The PDK used here is IHP SG13G2 with a modified .lib file: the timing, capacitance and power values were changed, while the .lef, .gds and wire RC files are unchanged. All results below are for the modified .lib, and differ from what the original PDK gives.

File: config.mk
export PLATFORM = ihp-sg13g2
export DESIGN_NAME = clk_en_gen
export DESIGN_NICKNAME = d
export VERILOG_FILES = /design/src/rtl/clk_gen_pkg.sv /design/src/rtl/clk_en_div.sv /design/src/rtl/clk_en_gen.sv
export SDC_FILE = /design/constraint.sdc
export NUM_CORES = 1
export LEC_CHECK = 0
export ABC_CLOCK_PERIOD_IN_PS = 2600
export BUFFER_PORTS_ARGS = -buffer_cell sg13g2_buf_2
export CAP_MARGIN = 20
export CELL_PAD_IN_SITES_DETAIL_PLACEMENT = 0
export CELL_PAD_IN_SITES_GLOBAL_PLACEMENT = 1
export CORE_UTILIZATION = 50
export CTS_CLUSTER_DIAMETER = 100
export DETAILED_ROUTE_END_ITERATION = 8
export LIB_FILES = /design/modified/sg13g2_stdcell_typ_1p20V_25C.lib
export PLACE_DENSITY_LB_ADDON = 0.2
export SETUP_SLACK_MARGIN = 0.3
export SLEW_MARGIN = 20
export SYNTH_ARGS = -nofsm -noshare
export SYNTH_HDL_FRONTEND = slang
export SYNTH_SLANG_ARGS = --single-unit
File: constraint.sdc
create_clock -name i_clk -period 2.6 [get_ports i_clk]
set_clock_uncertainty 0.2 [all_clocks]
set_input_delay 0.26 -clock i_clk [delete_from_list [all_inputs] [get_ports i_clk]]
set_output_delay 0.26 -clock i_clk [all_outputs]
set_load 0.05 [all_outputs]
File: src/rtl/clk_gen_pkg.sv
// Shared types and constants for the clock-enable generator and its channel dividers.
package clk_gen_pkg;

  typedef enum logic [1:0] {WAIT_LOCK, HOLD, RUN} seq_state_e;

  // Width of the divide/phase fields carried in a channel config word.
  localparam int CFG_W = 8;

  typedef struct packed {
    logic [CFG_W-1:0] div;
    logic [CFG_W-1:0] phase;
  } ce_cfg_t;

  localparam int         LOCK_CNT_W   = 8;
  localparam logic [7:0] LOST_CNT_MAX = 8'd255;

endpackage

File: src/rtl/clk_en_div.sv
// One clock-enable channel: free-running divider, shadow config applied on the
// period boundary, and strobe decode.
module clk_en_div
  import clk_gen_pkg::*;
#(
  parameter int DEF_DIV = 2
) (
  input  logic    clk,
  input  logic    reset,
  input  logic    run,
  input  logic    we,
  input  ce_cfg_t cfg,
  output logic    ce
);

  ce_cfg_t          cur, shadow;
  logic             pending;
  logic [CFG_W-1:0] count, strobe_at;
  logic             wrap, idle, apply;

  assign wrap      = (count == cur.div - 1'b1);
  assign idle      = !run || (cur.div == '0);
  // Swap config only where the next cycle starts a fresh period.
  assign apply     = pending && (idle || wrap);
  assign strobe_at = (cur.phase < cur.div) ? cur.phase : '0;
  assign ce        = run && (cur.div != '0) && (count == strobe_at);

  always_ff @(posedge clk) begin
    if (reset) begin
      cur.div   <= CFG_W'(DEF_DIV);
      cur.phase <= '0;
      shadow    <= '0;
      pending   <= 1'b0;
      count     <= '0;
    end else begin
      if (idle || wrap) count <= '0;
      else              count <= count + 1'b1;
      if (apply) cur <= shadow;
      // A write landing on the apply cycle stays pending for the next boundary.
      if (we) begin
        shadow  <= cfg;
        pending <= 1'b1;
      end else if (apply) begin
        pending <= 1'b0;
      end
    end
  end

endmodule

File: src/rtl/clk_en_gen.sv
// Lock-qualified reset sequencer plus NUM_CH programmable clock-enable channels
// running on the fabric clock.
module clk_en_gen
  import clk_gen_pkg::*;
#(
  parameter int NUM_CH      = 4,
  parameter int DIV_W       = 8,
  parameter int DEF_DIV     = 2,
  parameter int LOCK_FILTER = 16,
  parameter int RST_HOLD    = 8,
  localparam int CH_W       = (NUM_CH > 1) ? $clog2(NUM_CH) : 1
) (
  input  logic              i_clk,
  input  logic              i_reset,
  input  logic              i_locked,
  input  logic              i_cfg_we,
  input  logic [CH_W-1:0]   i_cfg_ch,
  input  logic [DIV_W-1:0]  i_cfg_div,
  input  logic [DIV_W-1:0]  i_cfg_phase,
  output logic [NUM_CH-1:0] o_ce,
  output logic              o_rst_out,
  output logic              o_ready,
  output logic [7:0]        o_lock_lost
);

  localparam int HOLD_W = (RST_HOLD > 1) ? $clog2(RST_HOLD) : 1;
  localparam logic [LOCK_CNT_W-1:0] LOCK_TOP = LOCK_CNT_W'(LOCK_FILTER - 1);

  logic                  lock_meta, locked_s, stable;
  logic [LOCK_CNT_W-1:0] lock_cnt;
  seq_state_e            state;
  logic [HOLD_W-1:0]     hold_cnt;
  logic                  run;
  logic [NUM_CH-1:0]     ch_we;
  ce_cfg_t               wr_cfg;

  // Combinational so a single low locked_s sample drops stable immediately.
  assign stable = locked_s && (lock_cnt == LOCK_TOP);

  always_ff @(posedge i_clk) begin
    if (i_reset) begin
      lock_meta <= 1'b0;
      locked_s  <= 1'b0;
      lock_cnt  <= '0;
    end else begin
      lock_meta <= i_locked;
      locked_s  <= lock_meta;
      if (!locked_s)              lock_cnt <= '0;
      else if (lock_cnt != LOCK_TOP) lock_cnt <= lock_cnt + 1'b1;
    end
  end

  always_ff @(posedge i_clk) begin
    if (i_reset) begin
      state       <= WAIT_LOCK;
      hold_cnt    <= '0;
      o_rst_out   <= 1'b1;
      o_ready     <= 1'b0;
      o_lock_lost <= '0;
    end else begin
      case (state)
        WAIT_LOCK: if (stable) state <= HOLD;
        HOLD: begin
          if (!stable) begin
            state    <= WAIT_LOCK;
            hold_cnt <= '0;
          end else if (hold_cnt == HOLD_W'(RST_HOLD - 1)) begin
            state     <= RUN;
            hold_cnt  <= '0;
            o_rst_out <= 1'b0;
            o_ready   <= 1'b1;
          end else begin
            hold_cnt <= hold_cnt + 1'b1;
          end
        end
        RUN: if (!stable) begin
          state     <= WAIT_LOCK;
          o_rst_out <= 1'b1;
          o_ready   <= 1'b0;
          if (o_lock_lost != LOST_CNT_MAX) o_lock_lost <= o_lock_lost + 1'b1;
        end
        default: state <= WAIT_LOCK;
      endcase
    end
  end

  assign run          = (state == RUN);
  assign wr_cfg.div   = CFG_W'(i_cfg_div);
  assign wr_cfg.phase = CFG_W'(i_cfg_phase);

  // Out-of-range channel numbers match no decode slot and are dropped.
  always_comb begin
    ch_we = '0;
    for (int k = 0; k < NUM_CH; k++) ch_we[k] = i_cfg_we && (32'(i_cfg_ch) == k);
  end

  for (genvar k = 0; k < NUM_CH; k++) begin : g_ch
    clk_en_div #(.DEF_DIV(DEF_DIV)) u_div (
      .clk   (i_clk),
      .reset (i_reset),
      .run   (run),
      .we    (ch_we[k]),
      .cfg   (wr_cfg),
      .ce    (o_ce[k])
    );
  end

endmodule

File: ihp-sg13g2_excerpts/config.mk
# From ihp-sg13g2/config.mk (excerpt)
# The design's config.mk overrides what is set with ?=.
export DONT_USE_CELLS += \
sg13g2_lgcp_1 \
sg13g2_sighold \
sg13g2_slgcp_1 \
sg13g2_dfrbp_2
export CORE_MARGIN ?= 17.5
export PLACE_DENSITY ?= 0.65
export MIN_ROUTING_LAYER    ?= Metal2
export MAX_ROUTING_LAYER    ?= Metal5
File: ihp-sg13g2_excerpts/tech.lef
# From ihp-sg13g2/lef/sg13g2_tech.lef (excerpt)
LAYER Metal2
  TYPE ROUTING ;
  DIRECTION VERTICAL ;
  PITCH 0.48 ;
  WIDTH 0.20 ;
END Metal2
LAYER Metal3
  TYPE ROUTING ;
  DIRECTION HORIZONTAL ;
  PITCH 0.42 ;
  WIDTH 0.20 ;
END Metal3
LAYER Metal4
  TYPE ROUTING ;
  DIRECTION VERTICAL ;
  PITCH 0.48 ;
  WIDTH 0.20 ;
END Metal4
LAYER Metal5
  TYPE ROUTING ;
  DIRECTION HORIZONTAL ;
  PITCH 0.42 ;
  WIDTH 0.20 ;
END Metal5
# From ihp-sg13g2/lef/sg13g2_stdcell.lef (excerpt)
SITE CoreSite
  CLASS CORE ;
  SIZE 0.48 BY 3.78 ;
END CoreSite
File: ihp-sg13g2_excerpts/setRC.tcl
# From ihp-sg13g2/setRC.tcl (excerpt)
# Resistance in kohm and capacitance in pF, per um of wire. Final timing uses extracted values instead.
set_layer_rc -layer Metal2 -resistance 2.53519E-03 -capacitance 1.69121E-04
set_layer_rc -layer Metal3 -resistance 1.54329E-03 -capacitance 1.82832E-04
set_layer_rc -layer Metal4 -resistance 6.31424E-04 -capacitance 1.66454E-04
set_layer_rc -layer Metal5 -resistance 6.84051E-04 -capacitance 8.57431E-05
set_wire_rc -signal -resistance 2.07259E-03 -capacitance 1.73072E-04
set_wire_rc -clock -resistance 2.48603E-03 -capacitance 1.44812E-04
File: ihp-sg13g2_excerpts/modified/cells.lib
/* modified .lib: these are not the original PDK's values */
/* Excerpt of the modified library that the flow read. Cells: for some kinds of gate, the type with
   the most instances after synthesis of the first run. Some cells of the worst setup path after
   layout of the first run are included. Some of that path's arcs have their delay table, with only
   the index points near the path's slews and loads. Of an arc's conditions, only those that set its
   delay on the path are kept. The other tables are samples, cut to their first index points. Other
   cells, attributes and tables are omitted. */
/* /design/modified/sg13g2_stdcell_typ_1p20V_25C.lib (modified) */
library (sg13g2_stdcell_typ_1p20V_25C) {
  delay_model : table_lookup;
  capacitive_load_unit (1,pf);
  leakage_power_unit : "1pW";
  time_unit : "1ns";
  voltage_unit : "1V";
  input_threshold_pct_fall : 50;
  input_threshold_pct_rise : 50;
  nom_voltage : 1.2;
  output_threshold_pct_fall : 50;
  output_threshold_pct_rise : 50;
  slew_lower_threshold_pct_fall : 20;
  slew_lower_threshold_pct_rise : 20;
  slew_upper_threshold_pct_fall : 80;
  slew_upper_threshold_pct_rise : 80;
  power_lut_template (POWER_7x7ds1) {
    variable_1 : input_transition_time;
    variable_2 : total_output_net_capacitance;
  }
  lu_table_template (TIMING_DELAY_7x7ds1) {
    variable_1 : input_net_transition;
    variable_2 : total_output_net_capacitance;
  }
  power_lut_template (passive_POWER_7x1ds1) {
    variable_1 : input_transition_time;
  }
  cell (sg13g2_a21o_1) {
    area : 12.7008;
    pin (X) {
      direction : "output";
      function : "((A1*A2)+B1)";
      timing () {
        related_pin : "A1";
        timing_sense : positive_unate;
        timing_type : combinational;
        when : "!B1";
        cell_rise (TIMING_DELAY_7x7ds1) {
          index_1 ("0.0186, 0.0966");
          index_2 ("0.001, 0.0234");
          values ( \
            "0.0848071, 0.159033", \
            "0.122475, 0.196832" \
          );
        }
      }
    }
    pin (A1) {
      direction : "input";
      capacitance : 0.00222842;
    }
    pin (A2) {
      direction : "input";
      capacitance : 0.00230202;
    }
    pin (B1) {
      direction : "input";
      capacitance : 0.00215794;
    }
  }
  cell (sg13g2_a21oi_1) {
    area : 9.072;
    cell_leakage_power : 156.833;
    pin (Y) {
      direction : "output";
      function : "!((A1*A2)+B1)";
    }
    pin (A1) {
      direction : "input";
      capacitance : 0.00247141;
    }
    pin (A2) {
      direction : "input";
      capacitance : 0.00250058;
    }
    pin (B1) {
      direction : "input";
      capacitance : 0.0023602;
    }
  }
  cell (sg13g2_and2_1) {
    area : 9.072;
    cell_leakage_power : 251.826;
    pin (X) {
      direction : "output";
      function : "(A*B)";
    }
    pin (A) {
      direction : "input";
      capacitance : 0.00244086;
    }
    pin (B) {
      direction : "input";
      capacitance : 0.00243468;
    }
  }
  cell (sg13g2_and2_2) {
    area : 10.8864;
    pin (X) {
      direction : "output";
      function : "(A*B)";
      timing () {
        related_pin : "B";
        timing_sense : positive_unate;
        timing_type : combinational;
        cell_rise (TIMING_DELAY_7x7ds1) {
          index_1 ("0.0966, 0.174");
          index_2 ("0.001, 0.0468");
          values ( \
            "0.196777, 0.325586", \
            "0.237157, 0.368844" \
          );
        }
      }
    }
    pin (A) {
      direction : "input";
      capacitance : 0.00243709;
    }
    pin (B) {
      direction : "input";
      capacitance : 0.00245109;
    }
  }
  cell (sg13g2_buf_1) {
    area : 7.2576;
    cell_leakage_power : 205.19;
    pin (X) {
      direction : "output";
      function : "A";
      timing () {
        related_pin : "A";
        timing_sense : positive_unate;
        timing_type : combinational;
        cell_rise (TIMING_DELAY_7x7ds1) {
          index_1 ("0.0186, 0.0966, 0.174");
          index_2 ("0.001, 0.0234, 0.039");
          values ( \
            "0.0452278, 0.104937, 0.144591", \
            "0.0755066, 0.135797, 0.175516", \
            "0.0944471, 0.155409, 0.195052" \
          );
        }
      }
    }
    pin (A) {
      direction : "input";
      capacitance : 0.00181071;
    }
  }
  cell (sg13g2_dfrbpq_1) {
    area : 48.9888;
    cell_leakage_power : 913.824;
    pin (Q) {
      direction : "output";
      function : "IQ";
    }
    pin (CLK) {
      direction : "input";
      capacitance : 0.00191108;
      internal_power () {
        rise_power (passive_POWER_7x1ds1) {
          index_1 ("0.0186, 0.0966");
          values ( \
            "0.0079537, 0.00767556" \
          );
        }
      }
    }
    pin (D) {
      direction : "input";
      capacitance : 0.000979538;
    }
    pin (RESET_B) {
      direction : "input";
      capacitance : 0.0035098;
    }
    ff (IQ,IQN) {
      clear : "RESET_B'";
      clocked_on : "CLK";
      next_state : "D";
    }
  }
  cell (sg13g2_dfrbpq_2) {
    area : 50.8032;
    pin (Q) {
      direction : "output";
      function : "IQ";
      timing () {
        related_pin : "CLK";
        timing_sense : non_unate;
        timing_type : rising_edge;
        cell_rise (TIMING_DELAY_7x7ds1) {
          index_1 ("0.0186, 0.0966");
          index_2 ("0.001, 0.0468");
          values ( \
            "0.164129, 0.23446", \
            "0.200927, 0.271249" \
          );
        }
      }
    }
    pin (CLK) {
      direction : "input";
      capacitance : 0.00191755;
    }
    pin (D) {
      direction : "input";
      capacitance : 0.000982063;
    }
    pin (RESET_B) {
      direction : "input";
      capacitance : 0.0035402;
    }
    ff (IQ,IQN) {
      clear : "RESET_B'";
      clocked_on : "CLK";
      next_state : "D";
    }
  }
  cell (sg13g2_inv_1) {
    area : 5.4432;
    cell_leakage_power : 152.468;
    pin (Y) {
      direction : "output";
      function : "!(A)";
      timing () {
        related_pin : "A";
        timing_sense : negative_unate;
        timing_type : combinational;
        cell_rise (TIMING_DELAY_7x7ds1) {
          index_1 ("0.0186, 0.0966, 0.174");
          index_2 ("0.001, 0.0234");
          values ( \
            "0.03496, 0.144325", \
            "0.0677168, 0.216544", \
            "0.0840808, 0.273751" \
          );
        }
      }
    }
    pin (A) {
      direction : "input";
      capacitance : 0.00209324;
    }
  }
  cell (sg13g2_mux2_1) {
    area : 18.144;
    cell_leakage_power : 647.872;
    pin (X) {
      direction : "output";
      function : "(!S*A0)+(S*A1)";
      timing () {
        related_pin : "A0";
        timing_sense : positive_unate;
        timing_type : combinational;
        cell_rise (TIMING_DELAY_7x7ds1) {
          index_1 ("0.0186, 0.0966, 0.174");
          index_2 ("0.001, 0.0234");
          values ( \
            "0.10809, 0.204709", \
            "0.156678, 0.253753", \
            "0.189742, 0.288039" \
          );
        }
      }
      internal_power () {
        related_pin : "S";
        rise_power (POWER_7x7ds1) {
          index_1 ("0.0186, 0.0966, 0.174");
          index_2 ("0.001, 0.0234");
          values ( \
            "0.00753372, 0.00784962", \
            "0.00745791, 0.00775779", \
            "0.00743201, 0.00767313" \
          );
        }
      }
    }
    pin (A0) {
      direction : "input";
      capacitance : 0.00230786;
    }
    pin (A1) {
      direction : "input";
      capacitance : 0.00239423;
    }
    pin (S) {
      direction : "input";
      capacitance : 0.00419176;
    }
  }
  cell (sg13g2_nand2_1) {
    area : 7.2576;
    cell_leakage_power : 168.991;
    pin (Y) {
      direction : "output";
      function : "!(A*B)";
      internal_power () {
        related_pin : "B";
        rise_power (POWER_7x7ds1) {
          index_1 ("0.0186, 0.0966, 0.174");
          index_2 ("0.001, 0.0234");
          values ( \
            "0.00145779, 0.00156805", \
            "0.00134379, 0.00146632", \
            "0.00143073, 0.00142023" \
          );
        }
      }
    }
    pin (A) {
      direction : "input";
      capacitance : 0.00253962;
    }
    pin (B) {
      direction : "input";
      capacitance : 0.00262075;
    }
  }
  cell (sg13g2_nand2b_2) {
    area : 14.5152;
    pin (Y) {
      direction : "output";
      function : "!(!A_N*B)";
      timing () {
        related_pin : "A_N";
        timing_sense : positive_unate;
        timing_type : combinational;
        cell_rise (TIMING_DELAY_7x7ds1) {
          index_1 ("0.0186, 0.0966");
          index_2 ("0.001, 0.0468");
          values ( \
            "0.0719744, 0.144404", \
            "0.113753, 0.186848" \
          );
        }
      }
    }
    pin (A_N) {
      direction : "input";
      capacitance : 0.00193572;
    }
    pin (B) {
      direction : "input";
      capacitance : 0.00494178;
    }
  }
  cell (sg13g2_nor2b_1) {
    area : 9.072;
    cell_leakage_power : 345.184;
    pin (Y) {
      direction : "output";
      function : "!(A+!B_N)";
    }
    pin (A) {
      direction : "input";
      capacitance : 0.00292348;
    }
    pin (B_N) {
      direction : "input";
      capacitance : 0.00226593;
    }
  }
  cell (sg13g2_nor4_2) {
    area : 21.7728;
    pin (Y) {
      direction : "output";
      function : "!(A+B+C+D)";
      timing () {
        related_pin : "D";
        timing_sense : negative_unate;
        timing_type : combinational;
        cell_rise (TIMING_DELAY_7x7ds1) {
          index_1 ("0.0186, 0.0966");
          index_2 ("0.001, 0.0468, 0.078");
          values ( \
            "0.056662, 0.309322, 0.477409", \
            "0.0787489, 0.332633, 0.50137" \
          );
        }
      }
    }
    pin (A) {
      direction : "input";
      capacitance : 0.00575888;
    }
    pin (B) {
      direction : "input";
      capacitance : 0.00571716;
    }
    pin (C) {
      direction : "input";
      capacitance : 0.00567206;
    }
    pin (D) {
      direction : "input";
      capacitance : 0.00553397;
    }
  }
  cell (sg13g2_o21ai_1) {
    area : 9.072;
    cell_leakage_power : 310.268;
    pin (Y) {
      direction : "output";
      function : "!((A1+A2)*B1)";
      timing () {
        related_pin : "A2";
        timing_sense : negative_unate;
        timing_type : combinational;
        cell_rise (TIMING_DELAY_7x7ds1) {
          index_1 ("0.0966, 0.174, 0.3294");
          index_2 ("0.001, 0.0234");
          values ( \
            "0.140636, 0.403187", \
            "0.173667, 0.458872", \
            "0.221322, 0.562387" \
          );
        }
      }
    }
    pin (A1) {
      direction : "input";
      capacitance : 0.00306811;
    }
    pin (A2) {
      direction : "input";
      capacitance : 0.00303995;
    }
    pin (B1) {
      direction : "input";
      capacitance : 0.00292076;
    }
  }
  cell (sg13g2_or2_1) {
    area : 9.072;
    cell_leakage_power : 257.365;
    pin (X) {
      direction : "output";
      function : "(A+B)";
    }
    pin (A) {
      direction : "input";
      capacitance : 0.00204906;
    }
    pin (B) {
      direction : "input";
      capacitance : 0.00190661;
    }
  }
  cell (sg13g2_or4_1) {
    area : 14.5152;
    pin (X) {
      direction : "output";
      function : "(A+B+C+D)";
      timing () {
        related_pin : "D";
        timing_sense : positive_unate;
        timing_type : combinational;
        cell_fall (TIMING_DELAY_7x7ds1) {
          index_1 ("0.0186, 0.0966");
          index_2 ("0.001, 0.0234");
          values ( \
            "0.205447, 0.332061", \
            "0.243201, 0.370332" \
          );
        }
      }
    }
    pin (A) {
      direction : "input";
      capacitance : 0.00214792;
    }
    pin (B) {
      direction : "input";
      capacitance : 0.00207263;
    }
    pin (C) {
      direction : "input";
      capacitance : 0.00204544;
    }
    pin (D) {
      direction : "input";
      capacitance : 0.0019773;
    }
  }
  cell (sg13g2_tiehi) {
    area : 7.2576;
    cell_leakage_power : 121.939;
    pin (L_HI) {
      direction : "output";
      function : "1";
    }
  }
  cell (sg13g2_xnor2_1) {
    area : 14.5152;
    cell_leakage_power : 372.005;
    pin (Y) {
      direction : "output";
      function : "!(A^B)";
      timing () {
        related_pin : "A";
        timing_sense : non_unate;
        timing_type : combinational;
        cell_rise (TIMING_DELAY_7x7ds1) {
          index_1 ("0.0186, 0.0966, 0.174");
          index_2 ("0.001, 0.0234");
          values ( \
            "0.0712589, 0.244204", \
            "0.107339, 0.286344", \
            "0.129752, 0.322741" \
          );
        }
      }
    }
    pin (A) {
      direction : "input";
      capacitance : 0.00477852;
    }
    pin (B) {
      direction : "input";
      capacitance : 0.00432506;
    }
  }
}
Results with the modified .lib:
; Use of the excerpt's cells after synthesis of the first run
[synth_cells_by_type]
columns = cell, n, area_um2
row1 = dfrbpq_1, 189, 9258.9
row2 = nand2_1, 178, 1291.9
row3 = buf_1, 117, 849.1
row4 = a21oi_1, 105, 952.6
row5 = nor2b_1, 101, 916.3
row6 = mux2_1, 73, 1324.5
row7 = xnor2_1, 43, 624.2
row8 = o21ai_1, 38, 344.7
row9 = inv_1, 36, 196.0
row10 = a21o_1, 15, 190.5
row11 = or2_1, 14, 127.0
row12 = or4_1, 11, 159.7
row13 = and2_1, 8, 72.6
row14 = nand2b_2, 3, 43.5
row15 = nor4_2, 1, 21.8
row16 = tiehi, 1, 7.3
row17 = types not in the excerpt (16), 355, 3555.8
row18 = total, 1288, 19936.2

; Slew, load and delay along the final worst setup path of the first run
; Extracted parasitics: loads include the wires, and delays are computed at the effective capacitance, not at the whole load.
[layout_launch]
path_type = register to output
launch_clock_arrival_ns = 0.3054
[layout_arcs]
columns = cell, pins, edges, input_wire_delay_ns, input_slew_ns, fanout, output_load_pF, cell_delay_ns, t_out_ns
row1 = dfrbpq_2, CLK to Q, rise to rise, 0.0000, 0.0248, 4, 0.0131, 0.1857, 0.4910
row2 = nand2b_2, A_N to Y, rise to rise, 0.0001, 0.0394, 3, 0.0108, 0.0986, 0.5897
row3 = and3_1, A to X, rise to rise, 0.0001, 0.0417, 1, 0.0032, 0.1750, 0.7648
row4 = a221oi_1, B1 to Y, rise to fall, 0.0000, 0.0536, 2, 0.0082, 0.0964, 0.8613
row5 = o21ai_1, A2 to Y, fall to rise, 0.0001, 0.0979, 2, 0.0052, 0.1901, 1.0514
row6 = and2_2, B to X, rise to rise, 0.0000, 0.1556, 5, 0.0185, 0.2774, 1.3288
row7 = buf_2, A to X, rise to rise, 0.0003, 0.0918, 2, 0.0070, 0.0914, 1.4206
row8 = buf_1, A to X, rise to rise, 0.0000, 0.0264, 2, 0.0062, 0.0620, 1.4826
row9 = a21o_1, A1 to X, rise to rise, 0.0000, 0.0312, 1, 0.0057, 0.1064, 1.5891
row10 = a22oi_1, A2 to Y, rise to fall, 0.0000, 0.0426, 1, 0.0038, 0.0734, 1.6626
row11 = or4_1, D to X, fall to fall, 0.0000, 0.0733, 1, 0.0062, 0.2617, 1.9243
row12 = nor4_2, D to Y, fall to rise, 0.0001, 0.0741, 1, 0.0102, 0.1231, 2.0474
row13 = buf_8, A to X, rise to rise, 0.0001, 0.1353, 1, 0.0525, 0.1150, 2.1625
[layout_path_end]
t_arrival_ns = 2.1632
required_ns = 2.1400
slack_ns = -0.0232

Results with the modified .lib:
==> results.md, run 1 <==
- Run status: complete, but fails checks
- Failing checks: fanout limit, setup timing
- Sw frac: 18.1%
- PD cells: 213 mW/mm^2
- Routed Antenna Nets: 0
- Post-Syn Instances: 1288
- Dpl cell area: 0.0210 mm^2
- DR vias/cell: 5.52
- Synth area leaders: dfrbpq_1 46%, mux2_1 6.6%, nand2_1 6.5%
- Final period util: 101%
- Starting DRT DRC Count: 419
- Syn. warnings: 1
- Max-fanout violation count: 1
- CTS tree: built
- Root Driver: buf_8
- Synth Flop Type: dfrbpq_1
- First-pass GRT wire length: roughly 56000 um
- Remaining routing DRC violations: 0
- Ports: 36
- Share of layout cells above drive strength 1: 9.99%
- Logic gate share of total power: 3.8%
- Num CTS Buffers: 49
- RSZ-0062 raised after global routing: yes
- Yosys top cell area share: 46.4%
- Internal: 4.09 mW
- Final #Nets: 1593
- Clock sink count: between 150 and 200
- Post-route setup slack: -0.0232 ns
- Cell taking the most area after synthesis: dfrbpq_1
- Number of global-route vias before repair: 8841
- Area growth syn-to-layout: 18.0%
- Cell area after layout: 0.0235 mm^2
- Data arrival, critical path: approximately 2.2 ns
- Total GRT Usage: 8.53%
- H-Tree Depth: 5
- Max FO, Critical Path: 5
- Fin crit period: 2.62 ns
- Fin. max-slew vios: 0
- Slew Limit Headroom: 84.7%
- Seq cells post-synth: between 150 and 200
- Antenna fix cells: 0
- Sequential fraction of the synthesis area: about 46%
- Buffer depth of the longest clock path: 3
- First-pass DRT Iterations: 4
- RD Place Congestion: 0.452
- Critical path's largest stage delay: about 0.28 ns
- Core area: 0.0392 mm^2
- Cell family with most CP delay: simple AND/OR/NAND/NOR gates
- Data required, critical path: between 2 and 2.5 ns
- Congestion Overflow GR: 0
- Worst Setup Start Kind: register
- Lkg Pwr: 2250 nW
- Hold Vio Cnt, Final: 0
- Peak supply drop: approximately 4.1 mV
- Initial antenna violation count: 0
- Worst slew pin tran: 0.382 ns
- Psw: 904 uW
- Sequential power share: 57.7%
- Worst-Skew Late Latency: 0.31 ns
- Number of port buffers: 35
- Routed Wire Length: about 35000 um
- Hold Slack: approximately 0.044 ns
- HP Class: reg -> reg
- Die X: 235 um
- Final setup viols: 1
- DIE AREA: 0.0551 mm^2
- Setup crit end kind: output port
- Cell variety after synth: 32
- # fillers: 2098
- Critical Setup Path Class: reg -> out
- Place WS: between 0.1 and 0.15 ns
- Std-Cell Rows: 52
- Max Cap Viol: 0
- Max Fclk: 381 MHz
- Routed len/inst: about 22 um
- Worst-path clk slew: 0.02 ns
- Detailed placer's ending HPWL: 25300 um
- Via count: 8671
- Setup TNS: -0.0232 ns
- Slowest-stage cell, CP: and2_2
- Pin count of the biggest net entering global routing: 17
- Buf/Inv on CP: 3
- N_taps: 0
- Synthesized cell area: 0.0199 mm^2
- Die Ht: 235 um
- Clock power share: between 30 and 40%
- CP cell instances: nand2b_2 > and3_1 > a221oi_1 > o21ai_1 > and2_2 > buf_2 > buf_1 > a21o_1 > a22oi_1 > or4_1 > nor4_2 > buf_8
- Synthesized area per cell: 15.5 um^2
- Initial core utilization: 50.9%
## synth_stat cells, drive strengths merged (33+ instances only)
cell and n:
nor3 37, xnor2 43, inv 36, nand3 43
nor2b 101, buf 141, o21ai 38, xor2 33
a21oi 105, nand2b 49, dfrbpq 189, nand2 178
nor2 94, mux2 73
## worst reg2reg max path, stage by stage, from the launching register on
cell and delay, ns:
dfrbpq_2 0.19, buf_2 0.10, or4_1 0.33, buf_1 0.09, xnor2_1 0.10, a221oi_1 0.10
or4_1 0.29, a21oi_1 0.08, nor3_1 0.05, nand2b_2 0.16, buf_2 0.12, mux2_1 0.20
nor2b_1 0.10
## worst paths after layout
| path | cells after the start | from | slack (ns) | end |
|---|---|---|---|---|
| setup / recovery | 12 | g_ch[2].u_div.cur[2] | -0.02 | o_ce[2] |
| hold / removal | 1 | lock_meta | 0.04 | locked_s |
| setup reg to reg | 12 | g_ch[1].u_div.cur[9] | 0.37 | g_ch[1].u_div.cur[10] |
| hold reg to reg | 1 | lock_meta | 0.04 | locked_s |
## layer usage
layer   share of wire (%)  GRT usage (%)  routed length, um  vias to the layer above
Metal5                  0              0                  0                        -
Metal4                1.5              0                510                        0
Metal3                 43           13.4              14900                       97
Metal2                 56           21.6              19400                     3792
Metal1                  -              -                  -                     4782
## through the flow
stage                     total power [mW]  utilization, %  instances
after detailed placement              3.07            53.6       1442
after global routing                  5.19            60.1       1572
after floorplan                       3.01               -       1476
after global placement                3.07            53.6       1442
final                                 5.00            60.1       1572
after CTS                             5.02            59.6       1556
## final cells by class
type | instances | area, um^2 | area share, %
Sequential cell | 189 | 9300 | 39.6
Clock buffer | 52 | 1530 | 6.51
Tie cell | 189 | 1370 | 5.83
Inverter | 36 | 203 | 0.864
Timing Repair Buffer | 185 | 1670 | 7.10
Multi-Input combinational cell | 921 | 9440 | 40.1
## power groups by stage
stage               Sequential [mW]  Combinational, mW  Clock [mW]
floorplan                      2.89              0.114           0
global route                   2.89              0.218        2.08
detailed placement             2.91              0.163           0
CTS                            2.89              0.182        1.96
finish                         2.89              0.190        1.92
global placement               2.90              0.161           0
## timing repair
item | CTS | global route
setup buffers | 43 | 16
pin swaps | 36 | 21
hold buffers | 19 | 0
resized for setup | 50 | 18
setup endpoints to repair | 41 | 72
hold endpoints to repair | 66 | 0
## cells by family (layout without fill, tap and decap cells)
logic type	Yosys count	count (layout)	synth area share, %
DFF	189	189	46.4
xor gates and xnor gates	76	76	5.53
and+or+nand+nor	592	592	25.6
muxes	73	73	6.64
AOI/OAI and AO/OA	180	180	8.84
other	1	189	0.0364
buffers and inverters	177	273	6.87
## layout by cell type (no fill, tap or decap), types with 15 or more instances in the layout
cell type | netlist | final
dfrbpq_1 | 189 | 165
buf_16 | 0 | 16
nor3_1 | 37 | 31
buf_2 | 11 | 46
nor2_1 | 94 | 94
a21o_1 | 15 | 15
dlygate4sd3_1 | 0 | 19
buf_1 | 117 | 116
mux2_1 | 73 | 73
dfrbpq_2 | 0 | 24
nand2b_1 | 46 | 45
xnor2_1 | 43 | 43
xor2_1 | 33 | 33
inv_1 | 36 | 32
o21ai_1 | 38 | 38
buf_8 | 4 | 36
nand2_1 | 178 | 176
nand3_1 | 43 | 43
nor2b_1 | 101 | 95
nand4_1 | 16 | 16
a21oi_1 | 105 | 102
tiehi | 1 | 189
## sequential cells by signal (all words and copies together) (netlist names)
signal / cells
hold_cnt: 3
lock_meta: 1
g_ch.u_div.count: 32
state: 2
g_ch.u_div.shadow: 64
o_rst_out: 1
o_ready: 1
locked_s: 1
o_lock_lost: 8
lock_cnt: 8
g_ch.u_div.pending: 4
g_ch.u_div.cur: 64
No activity file was read; power rests on OpenSTA's default activity.
==> run 2, diff against run 1 <==
--- a/config.mk
+++ b/config.mk
@@ -6,7 +6,7 @@
 export NUM_CORES = 1
 export LEC_CHECK = 0
 export ABC_CLOCK_PERIOD_IN_PS = 2600
-export BUFFER_PORTS_ARGS = -buffer_cell sg13g2_buf_2
+export BUFFER_PORTS_ARGS = -buffer_cell sg13g2_buf_1
 export CAP_MARGIN = 20
 export CELL_PAD_IN_SITES_DETAIL_PLACEMENT = 0
 export CELL_PAD_IN_SITES_GLOBAL_PLACEMENT = 1
Results with the modified .lib:
==> results.md, run 2 (same netlist as run 1, synthesis figures left out) <==
- Pin count of the biggest net entering global routing: 17
- DIE AREA: 0.0551 mm^2
- First-pass GRT wire length: 56400 um
- Lkg Pwr: 2280 nW
- HP Class: in -> reg
- Most common cell after layout, fill and taps aside: tiehi
- FF-to-FF Start: g_ch[1].u_div.cur[8]
- Initial core utilization: 50.9%
- Max FO, Critical Path: 3
- CTS tree: built
- Number of global-route vias before repair: 8983
- Core area: 0.0392 mm^2
- Data arrival, critical path: approximately 2.3 ns
- Die Ht: 235 um
- CP cell instances: nand2b_2 > and3_1 > a221oi_1 > buf_2 > o21ai_1 > and2_2 > buf_8 > buf_1 > a21o_1 > a22oi_1 > or4_1 > nor4_2 > buf_8
- N_taps: 0
- Final period util: 104%
- Area growth syn-to-layout: 16.9%
- Hold Path Origin: i_cfg_div[0]
- Detailed placer's ending HPWL: 25600 um
- Crit path launch: g_ch[2].u_div.cur[4]
- DR WL Metal4: 797 um
- Routed len/inst: approximately 22 um
- Final setup viols: 1
- Std-Cell Rows: 52
- Buffer depth of the longest clock path: 3
- Share of layout cells above drive strength 1: around 8.4%
- Remaining routing DRC violations: 0
- Cell family with most CP delay: simple AND/OR/NAND/NOR gates
- H-Tree Depth: 5
- PD cells: between 200 and 250 mW/mm^2
- Setup TNS: -0.114 ns
- Setup crit end kind: output port
- Post-route setup slack: -0.114 ns
- Total power: 4.98 mW
- Final #Nets: 1578
- Data required, critical path: 2.14 ns
- Worst-Skew Late Latency: 0.31 ns
- RD Place Congestion: roughly 0.45
- Failing checks: fanout limit, setup timing
- Congestion Overflow GR: 0
- Slew Limit Headroom: a little under nine tenths
- Routed Wire Length: 34800 um
- Worst slew pin tran: 0.360 ns
- Commonest cells after routing, fill and taps aside: 189 x tiehi, 176 x nand2_1, 166 x dfrbpq_1
- Max Cap Viol: 0
- Via count: 8646
- RSZ-0062 raised after global routing: yes
- Number of port buffers: 35
- Metal2 wire length: around 19000 um
- Fin crit period: 2.71 ns
- Starting DRT DRC Count: between 400 and 500
- Root Driver: buf_8
- First-pass DRT Iterations: 4
- Clock sink count: 189
- Biggest regs: g_ch.u_div.cur: 64 flops, g_ch.u_div.shadow: 64 flops, g_ch.u_div.count: 32 flops
- Initial antenna violation count: 0
- Num CTS Buffers: 49
- Die X: 235 um
- DR vias/cell: 5.55
- Worst-path clk slew: 0.02 ns
- Max Fclk: 369 MHz
- Worst Setup Start Kind: register
- Slowest-stage cell, CP: and2_2
- Ports: 36
- Routed Antenna Nets: 0
- Run status: complete, but fails checks
- Peak supply drop: 5.32 mV
- Hold Vio Cnt, Final: 0
- DR WL Metal3: 14700 um
- Fin. max-slew vios: 0
- Critical Setup Path Class: reg -> out
- Total GRT Usage: under 10%
- Buf/Inv on CP: 4
- Critical path's largest stage delay: 0.28 ns
- Cell mode on critical path: buf_8
- Max-fanout violation count: 1
- Antenna fix cells: 0
## run 2: cell count changes in the layout (fill, tap and decap cells not counted), sizes merged
cell / delta
buf: -5
dlygate4sd3: -10
## run 2: repair_timing
action / 4_1_cts / 5_1_grt
resized for setup: 54 / 20
setup buffers: 41 / 12
pin swaps: 36 / 26
hold buffers: 8 / 1
setup endpoints to repair: 54 / 71
hold endpoints to repair: 11 / 1
## run 2: final cells by class
| cell class | instances | area [um^2] |
|---|---|---|
| timing repair buffer | 170 | 1450 |
| tie | 189 | 1370 |
| fill | 2103 | 15900 |
| clock buffer | 52 | 1530 |
| sequential | 189 | 9300 |
| inverter | 36 | 203 |
| multi-input combinational | 921 | 9440 |
## run 2: path summary, 6_finish.rpt
| path | end | slack [ns] | depth (start not counted) |
|---|---|---|---|
| setup / recovery | o_ce[2] | -0.11 | 13 |
| hold reg to reg | locked_s | 0.05 | 1 |
| hold / removal | g_ch[3].u_div.shadow[8] | 0.02 | 3 |
| setup reg to reg | g_ch[1].u_div.cur[3] | 0.39 | 11 |
## run 2: per-layer routing
layer	part of all wire (%)	global-route usage, %	up-vias
Metal1	-	-	4742
Metal2	55	21.9	3778
Metal3	42	13.2	126
Metal4	2.3	0.103	0
Metal5	0	0	-
## run 2: through the flow
stage	instances	setup WS [ns]	instance area, um^2	util [%]	hold slack (ns)
final	1557	-0.114	23300	59.5	0.0155
after global routing	1557	-0.277	23300	59.5	0.000634
after CTS	1544	-0.0673	23100	59.0	0.00198
after detailed placement	1443	0.0483	20900	53.4	0.0421
after global placement	1443	0.120	20900	53.4	0.0440
after floorplan	1476	0.299	21300	-	0.0352
## run 2: power by group
part | switching, mW | internal [mW]
Sequential | 0.0161 | 2.87
Combinational | 0.125 | 0.0579
Clock | 0.749 | 1.16
## run 2: worst reg2reg max path: cells and delay by family, from the launching register on
| family | cells | stage delay (ns) |
|---|---|---|
| simple gates | 5 | 0.88 |
| buf+inv | 2 | 0.21 |
| compound gates | 2 | 0.20 |
| mux | 1 | 0.26 |
| flops | 1 | 0.18 |
| xor+xnor | 1 | 0.15 |
==> run 3, diff against run 2 <==
--- a/config.mk
+++ b/config.mk
@@ -8,9 +8,8 @@
 export ABC_CLOCK_PERIOD_IN_PS = 2600
 export BUFFER_PORTS_ARGS = -buffer_cell sg13g2_buf_1
 export CAP_MARGIN = 20
-export CELL_PAD_IN_SITES_DETAIL_PLACEMENT = 0
-export CELL_PAD_IN_SITES_GLOBAL_PLACEMENT = 1
-export CORE_UTILIZATION = 50
+export CORE_MARGIN = 17
+export CORE_UTILIZATION = 62
 export CTS_CLUSTER_DIAMETER = 100
 export DETAILED_ROUTE_END_ITERATION = 8
 export LIB_FILES = /design/modified/sg13g2_stdcell_typ_1p20V_25C.lib
Results with the modified .lib:
==> results.md, run 3 (same netlist as run 1, synthesis figures left out) <==
- Run status: complete, but fails checks
- Failing checks: fanout limit, setup timing
- Detailed placer's ending HPWL: around 25000 um
- Final period util: 111%
- R2R setup slack: 0.35 ns
- Fin. max-slew vios: 0
- H-Tree Depth: 5
- Worst slew pin tran: 0.516 ns
- Root Driver: buf_8
- Most common cell after layout, fill and taps aside: tiehi
- CTS tree: built
- Share of layout cells above drive strength 1: under 10%
- Peak supply drop: about 5.6 mV
- Num CTS Buffers: between 40 and 50
- Total GRT Usage: 10.4%
- Area growth syn-to-layout: 18.5%
- Biggest regs: g_ch.u_div.cur: 64 flops, g_ch.u_div.shadow: 64 flops, g_ch.u_div.count: 32 flops
- Worst-Skew Late Latency: 0.31 ns
- Place WS: -0.0649 ns
- Antenna fix cells: 0
- PD cells: roughly 210 mW/mm^2
- Reg-to-reg endpoint: g_ch[3].u_div.cur[15]
- Initial core utilization: 64.0%
- Hold Path Cell Cnt: 3
- Core Util, Final: around three quarters
- DR WL Metal3: approximately 14000 um
- Commonest cells after routing, fill and taps aside: 189 x tiehi, 174 x nand2_1, 166 x dfrbpq_1
- Critical path's largest stage delay: 0.32 ns
- Initial antenna violation count: 0
- Routed len/inst: 22.9 um
- CP cell instances: nand2b_2 > and3_1 > a221oi_1 > o21ai_1 > and2_2 > buf_8 > o21ai_1 > buf_1 > nor2b_1 > or4_1 > nor4_2 > buf_8
- Remaining routing DRC violations: 0
- Hold Path Origin: i_cfg_phase[2]
- Via count: 9267
- R2R depth: 12
- Metal2 wire length: 19400 um
- Buffer depth of the longest clock path: 3
- DIE AREA: 0.0455 mm^2
- Die X: 213 um
- Routed Wire Length: 36100 um
- HP Class: in -> reg
- RD Place Congestion: 0.463
- Congestion Overflow GR: 0
- DR WL Metal4: around 2200 um
- Ports: 36
- Clock sink count: 189
- Max Fclk: around 350 MHz
- First-pass GRT wire length: 55900 um
- DR vias/cell: 5.88
- FF-to-FF Start: g_ch[3].u_div.cur[8]
- Final #Nets: 1596
- Routed Antenna Nets: 0
- Worst Setup Start Kind: register
- Die Ht: 213 um
- Starting DRT DRC Count: 649
- N_taps: 0
- Slew Limit Headroom: 79.4%
- Final setup viols: 1
- Max FO, Critical Path: 3
- Buf/Inv on CP: 3
- Core area: 0.0311 mm^2
- Data arrival, critical path: around 2.4 ns
- Post-route setup slack: -0.278 ns
- Max-fanout violation count: 1
- Pin count of the biggest net entering global routing: 17
- Max Cap Viol: 0
- Min-Delay Endpoint: g_ch[3].u_div.shadow[2]
- Hold Vio Cnt, Final: 0
- Worst-path clk slew: around 0.020 ns
- Lkg Pwr: roughly 1300 nW
- Slowest-stage cell, CP: or4_1
- Critical Setup Path Class: reg -> out
- Fin crit period: 2.88 ns
- First-pass DRT Iterations: 6
- RSZ-0062 raised after global routing: yes
- Setup crit end kind: output port
- Number of global-route vias before repair: just under 9000
- Number of port buffers: 35
- Data required, critical path: 2.14 ns
- Std-Cell Rows: between 40 and 50
- Cell family with most CP delay: simple AND/OR/NAND/NOR gates
==> run 3: cell count changes in the layout (fill, tap and decap cells not counted), moves of 2 or more <==
| cell | previous run | this run |
|---|---|---|
| nand2_1 | 176 | 174 |
| nand2_2 | 2 | 4 |
| a21oi_1 | 102 | 99 |
| buf_1 | 137 | 150 |
| dlygate4sd3_1 | 9 | 13 |
| a21oi_2 | 3 | 6 |
| buf_8 | 38 | 45 |
| buf_4 | 3 | 5 |
| buf_2 | 19 | 11 |
==> run 3: worst max-delay path by stage <==
stage | start | endpoint | slack, ns | depth (start not counted)
final | g_ch[2].u_div.cur[2] | o_ce[2] | -0.28 | 12
after global routing | g_ch[2].u_div.cur[2] | o_ce[2] | -0.39 | 12
after CTS | g_ch[2].u_div.cur[3] | o_ce[2] | -0.15 | 12
after detailed placement | g_ch[2].u_div.cur[2] | o_ce[2] | -0.06 | 10
after global placement | g_ch[2].u_div.cur[11] | o_ce[2] | 0.07 | 10
after floorplan | g_ch[2].u_div.cur[3] | o_ce[2] | 0.30 | 12
==> run 3: power breakdown <==
part	switching, mW	total (mW)	internal, mW
Clock	0.738	1.90	1.16
Combinational	0.129	0.193	0.0634
Sequential	0.0162	2.89	2.87
==> run 3: timing repair <==
action	in CTS	in global routing
hold buffers	13	0
resized for setup	49	53
cloned	0	0
pin swaps	29	49
endpoints found under the hold margin	22	0
setup buffers	32	33
endpoints found under the setup margin	45	58
==> run 3: metal layers <==
layer / global-route usage, % / vias up / share of wire, %
Metal1: - / 4777 / -
Metal2: 26.9 / 4104 / 54
Metal3: 15.3 / 380 / 40
Metal4: 0.435 / 6 / 6.2
Metal5: 0 / - / 0.075
==> run 3: stage by stage <==
step | hold WS, ns | TNS, ns | instance area, um^2 | instances | power [mW]
after CTS | 0.00440 | -0.151 | 23100 | 1542 | 4.98
final | 0.0129 | -0.278 | 23600 | 1575 | 4.98
after detailed placement | 0.0407 | -0.0649 | 20900 | 1445 | 3.06
after global placement | 0.0375 | 0 | 20900 | 1445 | 3.06
after floorplan | 0.0352 | 0 | 21300 | 1476 | 3.01
after global routing | 0.0205 | -0.439 | 23600 | 1575 | 5.15
==> run 3: final cells by class <==
cell class,instances,area [um^2]
timing repair buffer,188,1730
inverter,36,205
tie,189,1370
multi-input combinational,921,9490
clock buffer,52,1530
fill,1269,7510
sequential,189,9300
==> run 3: worst reg2reg max path, stage by stage (launching register included) <==
cell and delay (ns):
dfrbpq_2 0.18, buf_1 0.06, or4_1 0.31, buf_1 0.09, nor3_2 0.10, xnor2_1 0.17, nand3_1 0.17, nor4_2 0.13
or4_1 0.21, nand2_2 0.14, buf_8 0.11, mux2_1 0.18, nor2b_1 0.10
